**src/rtl/spike_raster_decoder_if.sv**
```systemverilog
// Bus bundle for the spike raster decoder: inbound spike-time stream,
// outbound raster steps and the error pulses.
// The slave modport is the decoder's view; master is the driving side.
interface spike_raster_decoder_if #(
  parameter int N  = 32,
  parameter int T  = 1,
  parameter int TA = 1,
  parameter int TS = 33,
  parameter int NN = 1,
  parameter int SW = 6
);
  logic [8*NN-1:0] s_tdata;
  logic            s_tvalid;
  logic            s_tready;
  logic            s_tlast;
  logic [N-1:0]    m_spikes;
  logic [SW-1:0]   m_step;
  logic [TA-1:0]   m_block;
  logic            m_valid;
  logic            m_ready;
  logic            m_last;
  logic            m_frame_last;
  logic            err_len;
  logic            err_range;

  modport slave (
    input  s_tdata, s_tvalid, s_tlast, m_ready,
    output s_tready, m_spikes, m_step, m_block, m_valid, m_last,
           m_frame_last, err_len, err_range
  );

  modport master (
    output s_tdata, s_tvalid, s_tlast, m_ready,
    input  s_tready, m_spikes, m_step, m_block, m_valid, m_last,
           m_frame_last, err_len, err_range
  );
endinterface

```
**src/rtl/spike_raster_decoder.sv**
```systemverilog
// Spike raster decoder: buffers one block of N spike times from an
// AXI4-Stream, then replays TS time steps of N-bit spike vectors.
// Single buffer, so loading and playback alternate strictly.
module spike_raster_decoder #(
  parameter int N  = 32,
  parameter int T  = 1,
  parameter int TA = 1,
  parameter int TS = 33,
  parameter int NN = 1,
  parameter int SW = 6
) (
  input  logic                   aclk,
  input  logic                   aresetn,
  spike_raster_decoder_if.slave  bus
);
  localparam int DW = 8 * NN;
  localparam int BW = (N > 1) ? $clog2(N) : 1;

  // Time value meaning "did not fire"; anything above it is out of range.
  localparam logic [DW-1:0] NO_SPIKE   = DW'(TS);
  localparam logic [BW-1:0] BEAT_LAST  = BW'(N - 1);
  localparam logic [SW-1:0] STEP_LAST  = SW'(TS - 1);
  localparam logic [TA-1:0] BLOCK_LAST = TA'(T - 1);

  typedef enum logic [0:0] {
    ST_LOAD = 1'b0,
    ST_PLAY = 1'b1
  } state_e;

  state_e          state_q, state_d;
  logic [BW-1:0]   beat_q, beat_d;
  logic [DW-1:0]   time_q  [N];
  logic [DW-1:0]   time_nx [N];
  logic            tready_q, tready_d;
  logic            valid_q, valid_d;
  logic [N-1:0]    spikes_q, spikes_d;
  logic [SW-1:0]   step_q, step_d;
  logic [TA-1:0]   block_q, block_d;
  logic            last_q, last_d;
  logic            flast_q, flast_d;
  logic            err_len_q, err_len_d;
  logic            err_range_q, err_range_d;

  logic accept_s;
  logic block_end_s;
  logic m_hs_s;
  logic play_done_s;

  // tready is only ever high in LOAD, so an accepted beat implies LOAD.
  assign accept_s    = bus.s_tvalid && tready_q;
  assign block_end_s = accept_s && (bus.s_tlast || (beat_q == BEAT_LAST));
  assign m_hs_s      = valid_q && bus.m_ready;
  assign play_done_s = m_hs_s && (step_q == STEP_LAST);

  // State register.
  always_ff @(posedge aclk or negedge aresetn) begin
    if (!aresetn) begin
      state_q <= ST_LOAD;
    end else begin
      state_q <= state_d;
    end
  end

  // Next state: LOAD until block end, PLAY until the last step handshakes.
  always_comb begin
    state_d = state_q;
    case (state_q)
      ST_LOAD: begin
        if (block_end_s) state_d = ST_PLAY;
        else             state_d = ST_LOAD;
      end
      ST_PLAY: begin
        if (play_done_s) state_d = ST_LOAD;
        else             state_d = ST_PLAY;
      end
      default: state_d = ST_LOAD;
    endcase
  end

  // Effective buffer contents after this cycle's write, including the
  // no-spike fill behind an early tlast, so step 0 can be computed at once.
  always_comb begin
    for (int i = 0; i < N; i++) begin
      if (accept_s && (BW'(i) == beat_q)) begin
        time_nx[i] = bus.s_tdata;
      end else if (block_end_s && (BW'(i) > beat_q)) begin
        time_nx[i] = NO_SPIKE;
      end else begin
        time_nx[i] = time_q[i];
      end
    end
  end

  // Output / datapath next values for each state.
  always_comb begin
    beat_d      = beat_q;
    step_d      = step_q;
    block_d     = block_q;
    valid_d     = valid_q;
    tready_d    = (state_d == ST_LOAD);
    err_len_d   = accept_s && (bus.s_tlast != (beat_q == BEAT_LAST));
    err_range_d = accept_s && (bus.s_tdata > NO_SPIKE);
    case (state_q)
      ST_LOAD: begin
        if (block_end_s) begin
          beat_d  = '0;
          valid_d = 1'b1;
          step_d  = '0;
        end else if (accept_s) begin
          beat_d  = beat_q + BW'(1);
          valid_d = 1'b0;
        end else begin
          beat_d  = beat_q;
          valid_d = 1'b0;
        end
      end
      ST_PLAY: begin
        beat_d = '0;
        if (play_done_s) begin
          valid_d = 1'b0;
          step_d  = '0;
          block_d = (block_q == BLOCK_LAST) ? '0 : block_q + TA'(1);
        end else if (m_hs_s) begin
          valid_d = 1'b1;
          step_d  = step_q + SW'(1);
        end else begin
          valid_d = valid_q;
          step_d  = step_q;
        end
      end
      default: begin
        beat_d  = '0;
        valid_d = 1'b0;
        step_d  = '0;
      end
    endcase
    last_d   = valid_d && (step_d == STEP_LAST);
    flast_d  = last_d && (block_d == BLOCK_LAST);
    spikes_d = '0;
    for (int i = 0; i < N; i++) begin
      spikes_d[i] = valid_d && (time_nx[i] == DW'(step_d));
    end
  end

  // Control and output registers; everything returns to idle on reset.
  always_ff @(posedge aclk or negedge aresetn) begin
    if (!aresetn) begin
      beat_q      <= '0;
      tready_q    <= 1'b0;
      valid_q     <= 1'b0;
      spikes_q    <= '0;
      step_q      <= '0;
      block_q     <= '0;
      last_q      <= 1'b0;
      flast_q     <= 1'b0;
      err_len_q   <= 1'b0;
      err_range_q <= 1'b0;
    end else begin
      beat_q      <= beat_d;
      tready_q    <= tready_d;
      valid_q     <= valid_d;
      spikes_q    <= spikes_d;
      step_q      <= step_d;
      block_q     <= block_d;
      last_q      <= last_d;
      flast_q     <= flast_d;
      err_len_q   <= err_len_d;
      err_range_q <= err_range_d;
    end
  end

  // Spike-time buffer; contents are meaningless until a block is loaded.
  always_ff @(posedge aclk) begin
    for (int i = 0; i < N; i++) begin
      time_q[i] <= time_nx[i];
    end
  end

  assign bus.s_tready     = tready_q;
  assign bus.m_valid      = valid_q;
  assign bus.m_spikes     = spikes_q;
  assign bus.m_step       = step_q;
  assign bus.m_block      = block_q;
  assign bus.m_last       = last_q;
  assign bus.m_frame_last = flast_q;
  assign bus.err_len      = err_len_q;
  assign bus.err_range    = err_range_q;
endmodule
```
**src/flat_wrapper.sv**
```systemverilog
// flat-port wrapper written by rule: the top's interface ports become plain ports
module spike_raster_decoder_flat 
#(
  parameter int N  = 32,
  parameter int T  = 1,
  parameter int TA = 1,
  parameter int TS = 33,
  parameter int NN = 1,
  parameter int SW = 6
)
  (aclk, aresetn, bus_s_tdata, bus_s_tvalid, bus_s_tlast, bus_m_ready, bus_s_tready, bus_m_spikes, bus_m_step, bus_m_block, bus_m_valid, bus_m_last, bus_m_frame_last, bus_err_len, bus_err_range);
  spike_raster_decoder_if #(.N(N), .T(T), .TA(TA), .TS(TS), .NN(NN), .SW(SW)) bus_i ();
  input  logic aclk;
  input  logic aresetn;
  input wire logic [$bits(bus_i.s_tdata)-1:0] bus_s_tdata;
  input wire logic [$bits(bus_i.s_tvalid)-1:0] bus_s_tvalid;
  input wire logic [$bits(bus_i.s_tlast)-1:0] bus_s_tlast;
  input wire logic [$bits(bus_i.m_ready)-1:0] bus_m_ready;
  output wire logic [$bits(bus_i.s_tready)-1:0] bus_s_tready;
  output wire logic [$bits(bus_i.m_spikes)-1:0] bus_m_spikes;
  output wire logic [$bits(bus_i.m_step)-1:0] bus_m_step;
  output wire logic [$bits(bus_i.m_block)-1:0] bus_m_block;
  output wire logic [$bits(bus_i.m_valid)-1:0] bus_m_valid;
  output wire logic [$bits(bus_i.m_last)-1:0] bus_m_last;
  output wire logic [$bits(bus_i.m_frame_last)-1:0] bus_m_frame_last;
  output wire logic [$bits(bus_i.err_len)-1:0] bus_err_len;
  output wire logic [$bits(bus_i.err_range)-1:0] bus_err_range;
  assign bus_i.s_tdata = bus_s_tdata;
  assign bus_i.s_tvalid = bus_s_tvalid;
  assign bus_i.s_tlast = bus_s_tlast;
  assign bus_i.m_ready = bus_m_ready;
  assign bus_s_tready = bus_i.s_tready;
  assign bus_m_spikes = bus_i.m_spikes;
  assign bus_m_step = bus_i.m_step;
  assign bus_m_block = bus_i.m_block;
  assign bus_m_valid = bus_i.m_valid;
  assign bus_m_last = bus_i.m_last;
  assign bus_m_frame_last = bus_i.m_frame_last;
  assign bus_err_len = bus_i.err_len;
  assign bus_err_range = bus_i.err_range;
  spike_raster_decoder #(.N(N), .T(T), .TA(TA), .TS(TS), .NN(NN), .SW(SW)) u_core (.aclk(aclk), .aresetn(aresetn), .bus(bus_i));
endmodule
```
**config.mk**
```make
export PLATFORM = ihp-sg13g2
export DESIGN_NAME = spike_raster_decoder_flat
export DESIGN_NICKNAME = d
export VERILOG_FILES = /design/src/rtl/spike_raster_decoder_if.sv /design/src/rtl/spike_raster_decoder.sv /design/src/flat_wrapper.sv
export SDC_FILE = /design/constraint.sdc
export NUM_CORES = 1
export LEC_CHECK = 0
export BUFFER_PORTS_ARGS = -buffer_cell sg13g2_buf_2
export CORE_MARGIN = 24
export CORE_UTILIZATION = 55
export CTS_BUF_LIST = sg13g2_buf_16
export CTS_CLUSTER_SIZE = 5
export DETAILED_ROUTE_END_ITERATION = 12
export PLACE_DENSITY = 0.76
export SYNTH_ARGS = -nofsm -noshare
export SYNTH_HDL_FRONTEND = slang
export SYNTH_SLANG_ARGS = --single-unit
```
**constraint.sdc**
```tcl
create_clock -name aclk -period 1.5 [get_ports aclk]
set_clock_uncertainty 0.1 [all_clocks]
set_input_delay 0.15 -clock aclk [delete_from_list [all_inputs] [get_ports aclk]]
set_output_delay 0.15 -clock aclk [all_outputs]
set_load 0.03 [all_outputs]
```
# ---- Word level (Yosys, flattened, before mapping)
# Memory sizes are Yosys's and may differ from the RTL's.
# Index checks and enable logic that the tools add are counted.
dict set report word_totals {
  output_inout_bits 45
  n_memories 1
  in_bits 13
  ff_bits 51
  elab_cells 302
  mem_bits_rw 256
}
dict set report op_classes {
  bitwise 3
  eq_ne 68
  n_lt_le_gt_ge 32
  n_reduce_logical 105
  n_mux 79
  n_addsub 3
}
# name words width read_ports rd_clocked_by_memory_dff write_ports line_no
set mem_list {}
lappend mem_list {u_core.time_q 32 8 32 0 32 spike_raster_decoder.sv:32} ;# logic [DW-1:0] time_q [N];
# operator n
set ops {}
lappend ops {{8-bit 2-to-1 mux} 63}
lappend ops {{8-bit by 6-bit == test with 1-bit output} 32}
lappend ops {{1-bit logical AND} 103}
lappend ops {{5-bit == test, first input constant} 16}
lappend ops {{5-bit > comparator, first input constant} 16}
lappend ops {{4-bit by 5-bit == test with 1-bit output, first input constant} 8}
lappend ops {{4-bit by 5-bit > comparator with 1-bit output, first input constant} 8}
lappend ops {{3-bit by 5-bit == test with 1-bit output, first input constant} 4}
lappend ops {{3-bit by 5-bit > comparator with 1-bit output, first input constant} 4}
lappend ops {{6-bit 2-to-1 mux} 3}
lappend ops {{6-bit == test, second input constant} 2}
lappend ops {{6-bit case mux with 2 select lines} 1}
lappend ops {{2-bit by 5-bit == test with 1-bit output, first input constant} 2}
lappend ops {{2-bit by 5-bit > comparator with 1-bit output, first input constant} 2}
lappend ops {{5-bit 2-to-1 mux} 2}
lappend ops {{5-bit case mux with 2 select lines} 1}
lappend ops {{8-bit by 6-bit > comparator with 1-bit output, second input constant} 1}
lappend ops {{1-bit 2-to-1 mux} 7}
lappend ops {{6-bit by 1-bit adder with 6-bit output, second input constant} 1}
lappend ops {{5-bit by 1-bit adder with 5-bit output, second input constant} 1}
lappend ops {{1-bit by 5-bit == test with 1-bit output, first input constant} 1}
lappend ops {{5-bit == test, second input constant} 1}
lappend ops {{1-bit by 5-bit > comparator with 1-bit output, first input constant} 1}
lappend ops {{5-bit zero test} 1}
lappend ops {{other kinds (6)} 9}

# ---- Logic depth before layout (Yosys ltp)
# Gate-level depths: netlist (run 1).
dict set report depth {
  depth_word 8
  mapped_depth 11
  ltp_nobuf 7
}

# ---- Worst setup path after synthesis (run 1)
# No wires, ideal clock.
dict set report synth_timing {
  kind {reg-to-reg}
  from {register u_core.tready_q, in the netlist u_core.bus.s_tready}
  to {register u_core.spikes_q[16], in the netlist u_core.bus.m_spikes[16]}
  path_slack_ns -0.233
  setup_time_ns 0.127
  period_less_slack_ns 1.733
  arrival_ns 1.506
  path_buffers 4
  path_stages_with_launch 12
  t_required_ns 1.273
  cell_sequence {dfrbpq_1 buf_8 and4_1 buf_4 a221oi_1 a221oi_1 buf_8 inv_16 buf_16 xnor2_1 nand4_1 nor3_2}
}
dict set report synth_between {
  word_cells_on_any_way 12
  classes_between {eq/ne: 1; mux: 6; reduce/logical: 5}
}
# item line_no
set synth_rtl {}
lappend synth_rtl {{start: declaration} spike_raster_decoder.sv:34} ;# logic tready_q, tready_d;
lappend synth_rtl {{start signal: assignment} spike_raster_decoder.sv:160} ;# tready_q <= tready_d;
lappend synth_rtl {{1-bit logical AND} spike_raster_decoder.sv:50} ;# assign accept_s = bus.s_tvalid && tready_q;
lappend synth_rtl {{1-bit logical AND} spike_raster_decoder.sv:51} ;# assign block_end_s = accept_s && (bus.s_tlast || (beat_q == BEAT_LAST));
lappend synth_rtl {{6-bit 2-to-1 mux} spike_raster_decoder.sv:105} ;# if (block_end_s) begin
lappend synth_rtl {{6-bit case mux with 2 select lines} spike_raster_decoder.sv:103} ;# case (state_q)
lappend synth_rtl {{net u_core.step_d[0]} spike_raster_decoder.sv:37} ;# logic [SW-1:0] step_q, step_d;
lappend synth_rtl {{8-bit by 6-bit == test with 1-bit output} spike_raster_decoder.sv:141} ;# spikes_d[i] = valid_d && (time_nx[i] == DW'(step_d));
lappend synth_rtl {{1-bit logical AND} spike_raster_decoder.sv:141}
lappend synth_rtl {{net u_core.spikes_d[16]} spike_raster_decoder.sv:36} ;# logic [N-1:0] spikes_q, spikes_d;
lappend synth_rtl {{end signal: assignment} spike_raster_decoder.sv:162} ;# spikes_q <= spikes_d;
lappend synth_rtl {{end: declaration} spike_raster_decoder.sv:36}
# The timed path passes the listed nets, and every way through them passes these cells.
# A chain may end at the register's enable or synchronous reset.

# ---- Final worst setup path (run 1)
dict set report layout_timing {
  from {register u_core.beat_q[1]}
  to {register u_core.spikes_q[6], in the netlist u_core.bus.m_spikes[6]}
}
dict set report layout_between {
  elab_chain_len 8
  word_cells_on_any_way 15
  classes_between {order compare: 1; eq/ne: 3; mux: 6; reduce/logical: 5}
}
# item line_no
set layout_rtl {}
lappend layout_rtl {{start: declaration} spike_raster_decoder.sv:31} ;# logic [BW-1:0] beat_q, beat_d;
lappend layout_rtl {{start signal: assignment} spike_raster_decoder.sv:159} ;# beat_q <= beat_d;
lappend layout_rtl {{branches (longest 7 deep; another with 3-bit by 5-bit > comparator with 1-bit output)} --}
lappend layout_rtl {{1-bit logical AND *} spike_raster_decoder.sv:141}
lappend layout_rtl {{net u_core.spikes_d[6]} spike_raster_decoder.sv:36}
# Mark *: on every way through the listed nets, which the timed path passes.

==> results of run 1 <==
[cells in the mapped netlist, types with 31 or more instances]
master      n
inv_1     228
nand3_1    37
o21ai_1    59
xnor2_1   147
buf_2      38
buf_4      31
buf_1      47
a22oi_1   202
dfrbpq_1  307
nand2_1    67
nand4_1    40
xor2_1     49
[cell usage in the layout, fill, tap and decap left out, types with 12 or more instances in the layout]
cell type	netlist	layout
a22oi_1	202	202
nor4_2	18	34
xnor2_1	147	147
buf_8	19	118
nor3_2	16	27
inv_2	2	35
buf_1	47	387
inv_1	228	198
and2_1	17	12
tiehi	1	256
nor2_1	25	16
buf_16	1	104
buf_2	38	188
xor2_1	49	49
a21oi_2	11	17
nor3_1	26	15
nor2_2	6	15
dfrbpq_1	307	299
nand2_1	67	63
nand3_1	37	37
a21oi_1	24	18
o21ai_1	59	59
nand4_1	40	40
buf_4	31	30
[registers in the layout (all words and copies together) (netlist names)]
name                     cells
u_core.bus.err_range         1
u_core.bus.m_step            6
u_core.bus.err_len           1
u_core.bus.m_frame_last      1
u_core.bus.m_block           1
u_core.bus.s_tready          1
u_core.time_q              256
u_core.state_q               1
u_core.bus.m_last            1
u_core.bus.m_spikes         32
u_core.bus.m_valid           1
u_core.beat_q                5
[through the flow]
stage                     total power, µW  TNS [ps]  cell area (µm²)  hold slack (ps)  setup WS, ps
after CTS                           26220     -7288            38610            25.97        -280.9
after global routing                27610    -36460            40650            48.27        -575.5
after global placement              14600     -8532            33360            179.6        -408.8
after floorplan                     13480     -1848            29450            147.0        -114.0
final                               27130    -26670            40650            54.64        -512.8
after detailed placement            14700    -11590            33360            185.6        -393.7
[logic make-up after synthesis]
logic type | after synthesis | share of synthesized area [%]
buffers and inverters | 367 | 10.63
XOR/XNOR | 196 | 10.36
flip-flops | 307 | 54.78
AND/OR/NAND/NOR | 311 | 11.60
AO/OA/AOI/OAI | 312 | 12.08
multiplexers | 8 | 0.5287
other | 1 | 0.02643
[path summary, 6_finish.rpt]
check	startpoint	end	slack (ps)
hold / removal	aresetn	u_core.bus.m_block$_DFF_PN0_	50
setup reg to reg	u_core.beat_q[1]$_DFFE_PN0P_	u_core.bus.m_spikes[6]$_DFF_PN0_	-510
min in group aclk	bus_s_tdata[1]	u_core.time_q[1][17]$_DFF_P_	80
max in group asynchronous	aresetn	u_core.bus.m_spikes[10]$_DFF_PN0_	820
hold reg to reg	u_core.bus.m_block$_DFF_PN0_	u_core.bus.m_block$_DFF_PN0_	210
setup / recovery	u_core.beat_q[1]$_DFFE_PN0P_	u_core.bus.m_spikes[6]$_DFF_PN0_	-510
[what timing repair did]
item                       CTS  global route
setup endpoints to repair  121           189
gates cloned                 0             0
hold endpoints to repair     1             0
pin swaps                  119           228
hold buffers                 1             0
gates resized for setup    120           245
setup buffers               92           166
[critical path: cells and delay by family, from the launching register on]
family,cells,cell delay [ps]
compound gates,2,320
xor+xnor,1,120
buf+inv,4,410
flops,1,230
simple gates,4,660
[layer usage]
metal / share of wire, % / track usage (%) / up-vias
Metal1: - / - / 6951
Metal5: 0.68 / 0.1270 / -
Metal4: 18 / 1.709 / 83
Metal3: 37 / 18.43 / 1963
Metal2: 44 / 34.35 / 7832
[power by group through the flow]
stage,combinational (µW),clock (µW),sequential (µW)
6_report,4720,11200,11300
5_1_grt,4890,11400,11300
4_1_cts,4060,10900,11200
3_5_place_dp,3390,0,11300
3_3_place_gp,3300,0,11300
2_1_floorplan,2140,0,11300
[area by class of cell]
| type | count | area (µm²) | area share (%) |
|---|---|---|---|
| clock buffers | 81 | 3674 | 9.038 |
| repair buffers | 747 | 8793 | 21.63 |
| clock inverters | 6 | 38.10 | 0.09373 |
| multi-input cells | 827 | 9850 | 24.23 |
| inverters | 231 | 1384 | 3.405 |
| tie cells | 256 | 1858 | 4.570 |
| flip-flops and latches | 307 | 15050 | 37.03 |
==> flow_metrics.env, run 1 <==
export IMPL_status="finished, violations left"
export IMPL_violations="fanout limit, setup timing"
export IMPL_p_leak_uw=0.9969
export IMPL_place_congestion=0.5117
export IMPL_fin_cells=2455
export IMPL_relSlewSlack_pct=85.98
export IMPL_dieArea_mm2=0.07369
export IMPL_fp_dieH_um=271.5
export IMPL_hold_path_class="primary input to async pin"
export IMPL_yosysWarningCount=1
export IMPL_period_share_pct=134.2
export IMPL_path_class="flip-flop to flip-flop"
export IMPL_p_int_uw=21250
export IMPL_vias=16830
export IMPL_p_sw_uw=5882
export IMPL_drive_above_1_share_pct=24.20
export IMPL_cp_arrival_ps=2070
export IMPL_initial_core_util_pct=56.13
export IMPL_die_w_um=271.5
export IMPL_p_seq_share_pct=41.5
export IMPL_seq_area_frac_synth_pct=54.78
export IMPL_cts_root_buf="buf_16"
export IMPL_maxSlewViolCount=0
export IMPL_swShare_pct=21.68
export IMPL_firstDrtPassIters=5
export IMPL_cp_data_required_time_ps=1560
export IMPL_critPathSlowestCell="dfrbpq_2"
export IMPL_yosysUniqueCellTypes=37
export IMPL_nNetsFinal=2462
export IMPL_wl_mm=93.20
export IMPL_cts_clk_slew_worst_paths_ps=30
export IMPL_synthFlopType="dfrbpq_1"
export IMPL_drv_fanout=1
export IMPL_area_growth_syn_to_layout_pct=48.01
export IMPL_path_max_fanout=6
export IMPL_slowest_delay_ps=230
export IMPL_antenna_found_initial=0
export IMPL_cts_buffers=79
export IMPL_coreArea_mm2=0.04893
export IMPL_first_global_vias=14570
export IMPL_syn_avg_cell_area_um2=18.29
export IMPL_wl_per_cell_um=37.96
export IMPL_max_cap_violations=0
export IMPL_grt_ovfl_total=0
export IMPL_taps=0
export IMPL_ys_seq_elements=307
export IMPL_boundaryPins=58
export IMPL_cp_end_kind="flip-flop"
export IMPL_grt_setup_unrepaired="yes"
export IMPL_synth_area_leader_cell="dfrbpq_1"
export IMPL_gr_usage_all_layers_pct=13.19
export IMPL_grt_max_degree=17
export IMPL_wl_metal2_mm=41.30
export IMPL_drtIter0Drc=1768
export IMPL_nFillCells=1326
export IMPL_ir_worst_vdd_uv=15840
export IMPL_drc=0
export IMPL_p_comb_share_pct=17.4
export IMPL_ff2ff_path_depth=11
export IMPL_cts_max_level=4
export IMPL_p_per_area_mw_per_mm2=667.5
export IMPL_finalHoldViolations=0
export IMPL_post_route_util_pct=83.07
export IMPL_clock_latency_ps=320
export IMPL_dp_cells=2205
export IMPL_clkPwrFrac_pct=41.1
export IMPL_num_rows=58
export IMPL_vias_per_cell=6.855
export IMPL_max_slew_worst_pin_slew_ps=351.5
export IMPL_routed_wl_metal4_mm=17.17
export IMPL_metal3_length_mm=34.10
export IMPL_netlist_area_mm2=0.02746
export IMPL_hpwl_mm=47.04
export IMPL_path_cells="buf_1, nand2b_1, buf_8, buf_8, nor3_1, o21ai_1, buf_8, a22oi_1, xnor2_1, nand4_1, nor4_1"
export IMPL_drtAntennaViolNets=0
export IMPL_diodes=0
export IMPL_timing_critical_path_mode_cell="buf_8"
export IMPL_setup_viol=198
export IMPL_fmax_mhz=496.8
export IMPL_grt_pass1_wl_mm=111.5
export IMPL_worst_setup_path_start_kind="flip-flop"
export IMPL_tritoncts="built"
export IMPL_layout_setup_ws_ps=-512.8
export IMPL_port_buffers=57
export IMPL_netlist_area_leader_share_pct=54.78
export IMPL_layout_min_cycle_time_ps=2013
export IMPL_clkSinkCount=307
export IMPL_netlist_instances=1502
export IMPL_cts_path_max_buffers=3
export IMPL_synth_area_top_cells="dfrbpq_1 (55%), a22oi_1 (8.0%), xnor2_1 (7.8%)"
Power figures use the tool's default switching activity.
==> run 2: changes to the inputs <==
SETUP_SLACK_MARGIN = 0.2   (was not set)
==> flow_metrics.env, run 2 (synthesis gave the netlist of run 1 again) <==
export IMPL_mostFrequentLayoutCells="buf_1 (396), dfrbpq_1 (299), tiehi (256)"
export IMPL_pre_cts_ws_ps=-393.3
export IMPL_clock_latency_ps=320
export IMPL_ir_worst_vdd_uv=9916
export IMPL_holdPathStages=3
export IMPL_grt_ovfl_total=0
export IMPL_largest_register_ffs=256
export IMPL_area_growth_syn_to_layout_pct=50.97
export IMPL_startpoint="u_core.beat_q[1]$_DFFE_PN0P_"
export IMPL_antenna_found_initial=0
export IMPL_boundaryPins=58
export IMPL_taps=0
export IMPL_violations="fanout limit, setup timing"
export IMPL_cts_root_buf="buf_16"
export IMPL_ff2ff_setup_slack_ps=-690
export IMPL_maxSlewViolCount=0
export IMPL_wl_per_cell_um=41.09
export IMPL_gr_usage_all_layers_pct=14.43
export IMPL_hpwl_mm=45.99
export IMPL_regToRegEndpoint="u_core.bus.m_spikes[21]$_DFF_PN0_"
export IMPL_final_common_cell="buf_1"
export IMPL_p_leak_uw=0.9714
export IMPL_worstHoldStart="bus_s_tdata[6]"
export IMPL_drtIter0Drc=2285
export IMPL_grt_max_degree=17
export IMPL_drive_above_1_share_pct=25.91
export IMPL_cp_arrival_ps=2280
export IMPL_timing_critical_path_mode_cell="buf_2"
export IMPL_critPathSlowestCell="and4_1"
export IMPL_slowest_delay_ps=260
export IMPL_nNetsFinal=2515
export IMPL_max_cap_violations=0
export IMPL_grt_setup_unrepaired="yes"
export IMPL_tritoncts="built"
export IMPL_vias=17900
export IMPL_wl_mm=103.1
export IMPL_relSlewSlack_pct=87.28
export IMPL_cts_max_level=4
export IMPL_die_w_um=271.5
export IMPL_port_buffers=57
export IMPL_initial_core_util_pct=56.13
export IMPL_top_register="u_core.time_q"
export IMPL_firstDrtPassIters=7
export IMPL_cp_top_family="simple AND/OR/NAND/NOR gates"
export IMPL_setup_viol=248
export IMPL_drv_fanout=1
export IMPL_fmax_mhz=456.5
export IMPL_hold_end="u_core.time_q[1][118]$_DFF_P_"
export IMPL_clkSinkCount=307
export IMPL_rr_startpoint="u_core.beat_q[1]$_DFFE_PN0P_"
export IMPL_coreArea_mm2=0.04893
export IMPL_cts_clk_slew_worst_paths_ps=20
export IMPL_ff2ff_path_depth=11
export IMPL_layout_setup_ws_ps=-690.4
export IMPL_place_congestion=0.5069
export IMPL_metal3_length_mm=37.86
export IMPL_p_per_area_mw_per_mm2=661.0
export IMPL_fp_dieH_um=271.5
export IMPL_fin_setup_tns_ps=-42040
export IMPL_path_buf_inv=4
export IMPL_vias_per_cell=7.135
export IMPL_num_rows=58
export IMPL_status="finished, violations left"
export IMPL_routed_wl_metal4_mm=20.62
export IMPL_worst_setup_path_start_kind="flip-flop"
export IMPL_cts_buffers=79
export IMPL_drc=0
export IMPL_path_class="flip-flop to flip-flop"
export IMPL_layout_min_cycle_time_ps=2190
export IMPL_finalHoldViolations=0
export IMPL_cts_path_max_buffers=3
export IMPL_cp_data_required_time_ps=1590
export IMPL_path_cells="and4_1, buf_2, a21oi_2, buf_2, buf_8, a21oi_2, o21ai_1, xnor2_1, nand4_1, nor4_2, buf_2"
export IMPL_path_max_fanout=4
export IMPL_diodes=0
export IMPL_hold_path_class="primary input to flip-flop"
export IMPL_cp_end_kind="flip-flop"
export IMPL_max_slew_worst_pin_slew_ps=318.9
export IMPL_period_share_pct=146.0
export IMPL_grt_pass1_wl_mm=120.7
export IMPL_dieArea_mm2=0.07369
export IMPL_total_power_uw=27400
export IMPL_wl_metal2_mm=43.87
export IMPL_drtAntennaViolNets=0
export IMPL_first_global_vias=15240
==> run 2: changes by cell type in the layout (fill, tap and decap cells not counted), sizes merged <==
cell / change
buf: +53
inv: +1
==> run 2: power by group <==
| part | internal, µW | switching (µW) | total, µW |
|---|---|---|---|
| clock network | 7840 | 3410 | 11300 |
| logic | 2290 | 2600 | 4890 |
| registers | 11200 | 89.7 | 11300 |
| total | 21300 | 6100 | 27400 |
==> run 2: final cells by class <==
type,count,area (µm²)
Clock buffer,81,3674
Inverter,231,1363
Fill cell,1227,7472
Tie cell,256,1858
Multi-Input combinational cell,827,9970
Clock inverter,7,43.55
Sequential cell,307,15050
Timing Repair Buffer,800,9500
==> run 2: how the worst max path moves through the flow <==
stage | slack [ps] | cells after the start | to
after floorplan | -110 | 11 | u_core.bus.m_spikes[10]$_DFF_PN0_
after global placement | -290 | 11 | u_core.bus.m_spikes[23]$_DFF_PN0_
after detailed placement | -390 | 11 | u_core.bus.m_spikes[9]$_DFF_PN0_
after CTS | -260 | 11 | u_core.bus.m_spikes[13]$_DFF_PN0_
after global routing | -740 | 13 | u_core.bus.m_spikes[29]$_DFF_PN0_
final | -690 | 11 | u_core.bus.m_spikes[21]$_DFF_PN0_
==> run 2: worst min-delay path: cells and delay by family <==
family | cells | cell delay (ps)
buf+inv | 1 | 150
compound gates | 1 | 50
simple gates | 1 | 60
==> run 2: through the flow <==
stage	std cells	area, µm²	hold slack, ps	utilization, %
6_report	2509	41460	42.44	84.73
5_1_grt	2509	41460	22.55	84.73
4_1_cts	2409	39490	4.778	80.69
3_5_place_dp	2195	33450	180.5	68.35
3_3_place_gp	2195	33450	176.3	68.35
2_1_floorplan	1757	29470	147.0	-
==> run 2: timing repair <==
action                                  CTS  global route
setup buffers                           125           100
endpoints found under the hold margin     1             0
hold buffers                              1             0
pin swaps                               206           146
resized for setup                       213           181
endpoints found under the setup margin  277           295
==> run 2: layer usage <==
layer | vias to the layer above | track usage, % | share of wire [%]
Metal5 | - | 0 | 0.73
Metal1 | 7051 | - | -
Metal3 | 2298 | 19.63 | 37
Metal4 | 91 | 3.090 | 20
Metal2 | 8461 | 37.20 | 43
==> run 3: changes to the inputs <==
BUFFER_PORTS_ARGS = not set   (was -buffer_cell sg13g2_buf_2)
CORE_UTILIZATION = 56   (was 55)
DONT_BUFFER_PORTS = 1   (was not set)
==> flow_metrics.env, run 3 (synthesis gave the netlist of run 1 again) <==
export IMPL_nNetsFinal=2463
export IMPL_final_area_mm2=0.04057
export IMPL_taps=0
export IMPL_drv_fanout=4
export IMPL_grt_ovfl_total=0
export IMPL_initial_core_util_pct=57.61
export IMPL_cts_path_max_buffers=3
export IMPL_cts_buffers=79
export IMPL_status="finished, violations left"
export IMPL_metal3_length_mm=41.06
export IMPL_maxSlewViolCount=0
export IMPL_port_buffers=0
export IMPL_drive_above_1_share_pct=21.98
export IMPL_post_route_util_pct=85.09
export IMPL_cp_end_kind="flip-flop"
export IMPL_coreArea_mm2=0.04768
export IMPL_worst_setup_path_start_kind="flip-flop"
export IMPL_num_rows=57
export IMPL_critPathSlowestCell="nand3_1"
export IMPL_wl_metal2_mm=44.90
export IMPL_pre_cts_ws_ps=-461.1
export IMPL_violations="hold timing, fanout limit, setup timing"
export IMPL_nFillCells=1201
export IMPL_gr_usage_all_layers_pct=15.17
export IMPL_cts_root_buf="buf_16"
export IMPL_mostFrequentLayoutCells="buf_1 (436), dfrbpq_1 (299), tiehi (256)"
export IMPL_cp_data_required_time_ps=1540
export IMPL_area_growth_syn_to_layout_pct=47.70
export IMPL_timing_critical_path_mode_cell="buf_8"
export IMPL_place_area_mm2=0.03213
export IMPL_ff_latch_area_mm2=0.01505
export IMPL_cp_arrival_ps=2380
export IMPL_layout_min_cycle_time_ps=2341
export IMPL_max_slew_worst_pin_slew_ps=559.8
export IMPL_fin_setup_tns_ps=-75410
export IMPL_wl_mm=114.9
export IMPL_grt_max_degree=52
export IMPL_cp_top_family="simple AND/OR/NAND/NOR gates"
export IMPL_hold_slack_ps=-37.98
export IMPL_finalHoldViolations=2
export IMPL_wl_per_cell_um=46.16
export IMPL_ir_worst_vdd_uv=10690
export IMPL_clock_latency_ps=330
export IMPL_slowest_delay_ps=250
export IMPL_path_buf_inv=5
export IMPL_fp_dieH_um=269.5
export IMPL_vias=18660
export IMPL_path_cells="buf_1, nand3_1, o21ai_1, buf_2, a221oi_1, a21oi_2, buf_8, buf_8, buf_16, xor2_1, nand4_1, nor4_1"
export IMPL_routed_wl_metal4_mm=27.13
export IMPL_cts_max_level=4
export IMPL_cts_clk_slew_worst_paths_ps=30
export IMPL_relSlewSlack_pct=77.67
export IMPL_top_register="u_core.time_q"
export IMPL_tritoncts="built"
export IMPL_setup_viol=290
export IMPL_total_power_uw=27400
export IMPL_place_congestion=0.4910
export IMPL_multiInputGateArea_mm2=0.009919
export IMPL_period_share_pct=156.1
export IMPL_hpwl_mm=42.34
export IMPL_path_class="flip-flop to flip-flop"
export IMPL_final_common_cell="buf_1"
export IMPL_antenna_found_initial=2
export IMPL_p_leak_uw=0.9182
export IMPL_first_global_vias=15360
export IMPL_drtIter0Drc=2890
export IMPL_firstDrtPassIters=5
export IMPL_layout_setup_ws_ps=-841.5
export IMPL_grt_pass1_wl_mm=124.6
export IMPL_largest_register_ffs=256
export IMPL_max_cap_violations=0
export IMPL_fmax_mhz=427.1
export IMPL_drtAntennaViolNets=0
export IMPL_die_w_um=269.5
export IMPL_p_per_area_mw_per_mm2=675.4
export IMPL_vias_per_cell=7.502
export IMPL_clkSinkCount=307
export IMPL_dieArea_mm2=0.07261
export IMPL_path_max_fanout=8
export IMPL_grt_setup_unrepaired="yes"
export IMPL_boundaryPins=58
export IMPL_drc=0
export IMPL_hold_path_class="primary input to flip-flop"
[run 3: cell type report]
cell class | instances | share of cell area, %
Clock inverter | 2 | 0.04025
Clock buffer | 81 | 9.057
Tie cell | 256 | 4.580
Timing Repair Buffer | 748 | 20.97
Sequential cell | 307 | 37.11
Antenna cell | 36 | 0.4830
Multi-Input combinational cell | 827 | 24.45
Inverter | 231 | 3.310
[run 3: final timing paths]
path | start | end | slack, ps | depth (start not counted)
setup / recovery | u_core.beat_q[3]$_DFFE_PN0P_ | u_core.bus.m_spikes[8]$_DFF_PN0_ | -840 | 12
min in group asynchronous | aresetn | u_core.bus.m_spikes[1]$_DFF_PN0_ | 730 | 1
hold / removal | bus_s_tdata[4] | u_core.time_q[1][76]$_DFF_P_ | -40 | 2
max in group asynchronous | aresetn | u_core.bus.m_spikes[23]$_DFF_PN0_ | 390 | 2
setup reg to reg | u_core.beat_q[3]$_DFFE_PN0P_ | u_core.bus.m_spikes[8]$_DFF_PN0_ | -840 | 12
hold reg to reg | u_core.time_q[1][71]$_DFF_P_ | u_core.time_q[1][71]$_DFF_P_ | 200 | 2
[run 3: worst reg2reg max path, stage delays in order (launching register included)]
cell      delay (ps)
dfrbpq_2         210
buf_1            120
nand3_1          250
o21ai_1          200
buf_2            140
a221oi_1         120
a21oi_2          180
buf_8            150
buf_8             90
buf_16            80
xor2_1           110
nand4_1          180
nor4_1           240
[run 3: power breakdown]
group / internal [µW] / switching, µW
registers: 11200 / 103
clock network: 7840 / 3610
logic: 2020 / 2670
total: 21000 / 6380
[run 3: repair_timing]
action                                  in CTS  in global routing
endpoints found under the setup margin     291                302
endpoints found under the hold margin      142                 65
hold buffers                                10                  7
pin swaps                                  259                142
setup buffers                              158                 84
gates resized for setup                    234                122
[run 3: per-stage QoR]
step	hold slack, ps	cells
after global routing	22.75	2488
after floorplan	147.0	1757
after CTS	-149.1	2349
after detailed placement	189.4	2098
final	-37.98	2488
after global placement	182.1	2097
[run 3: per-layer routing]
| metal | global-route usage [%] | share of wire [%] | up-vias |
|---|---|---|---|
| Metal2 | 38.17 | 39 | 8674 |
| Metal1 | - | - | 6972 |
| Metal3 | 20.56 | 36 | 2758 |
| Metal4 | 4.239 | 24 | 260 |
| Metal5 | 0.05209 | 1.5 | - |
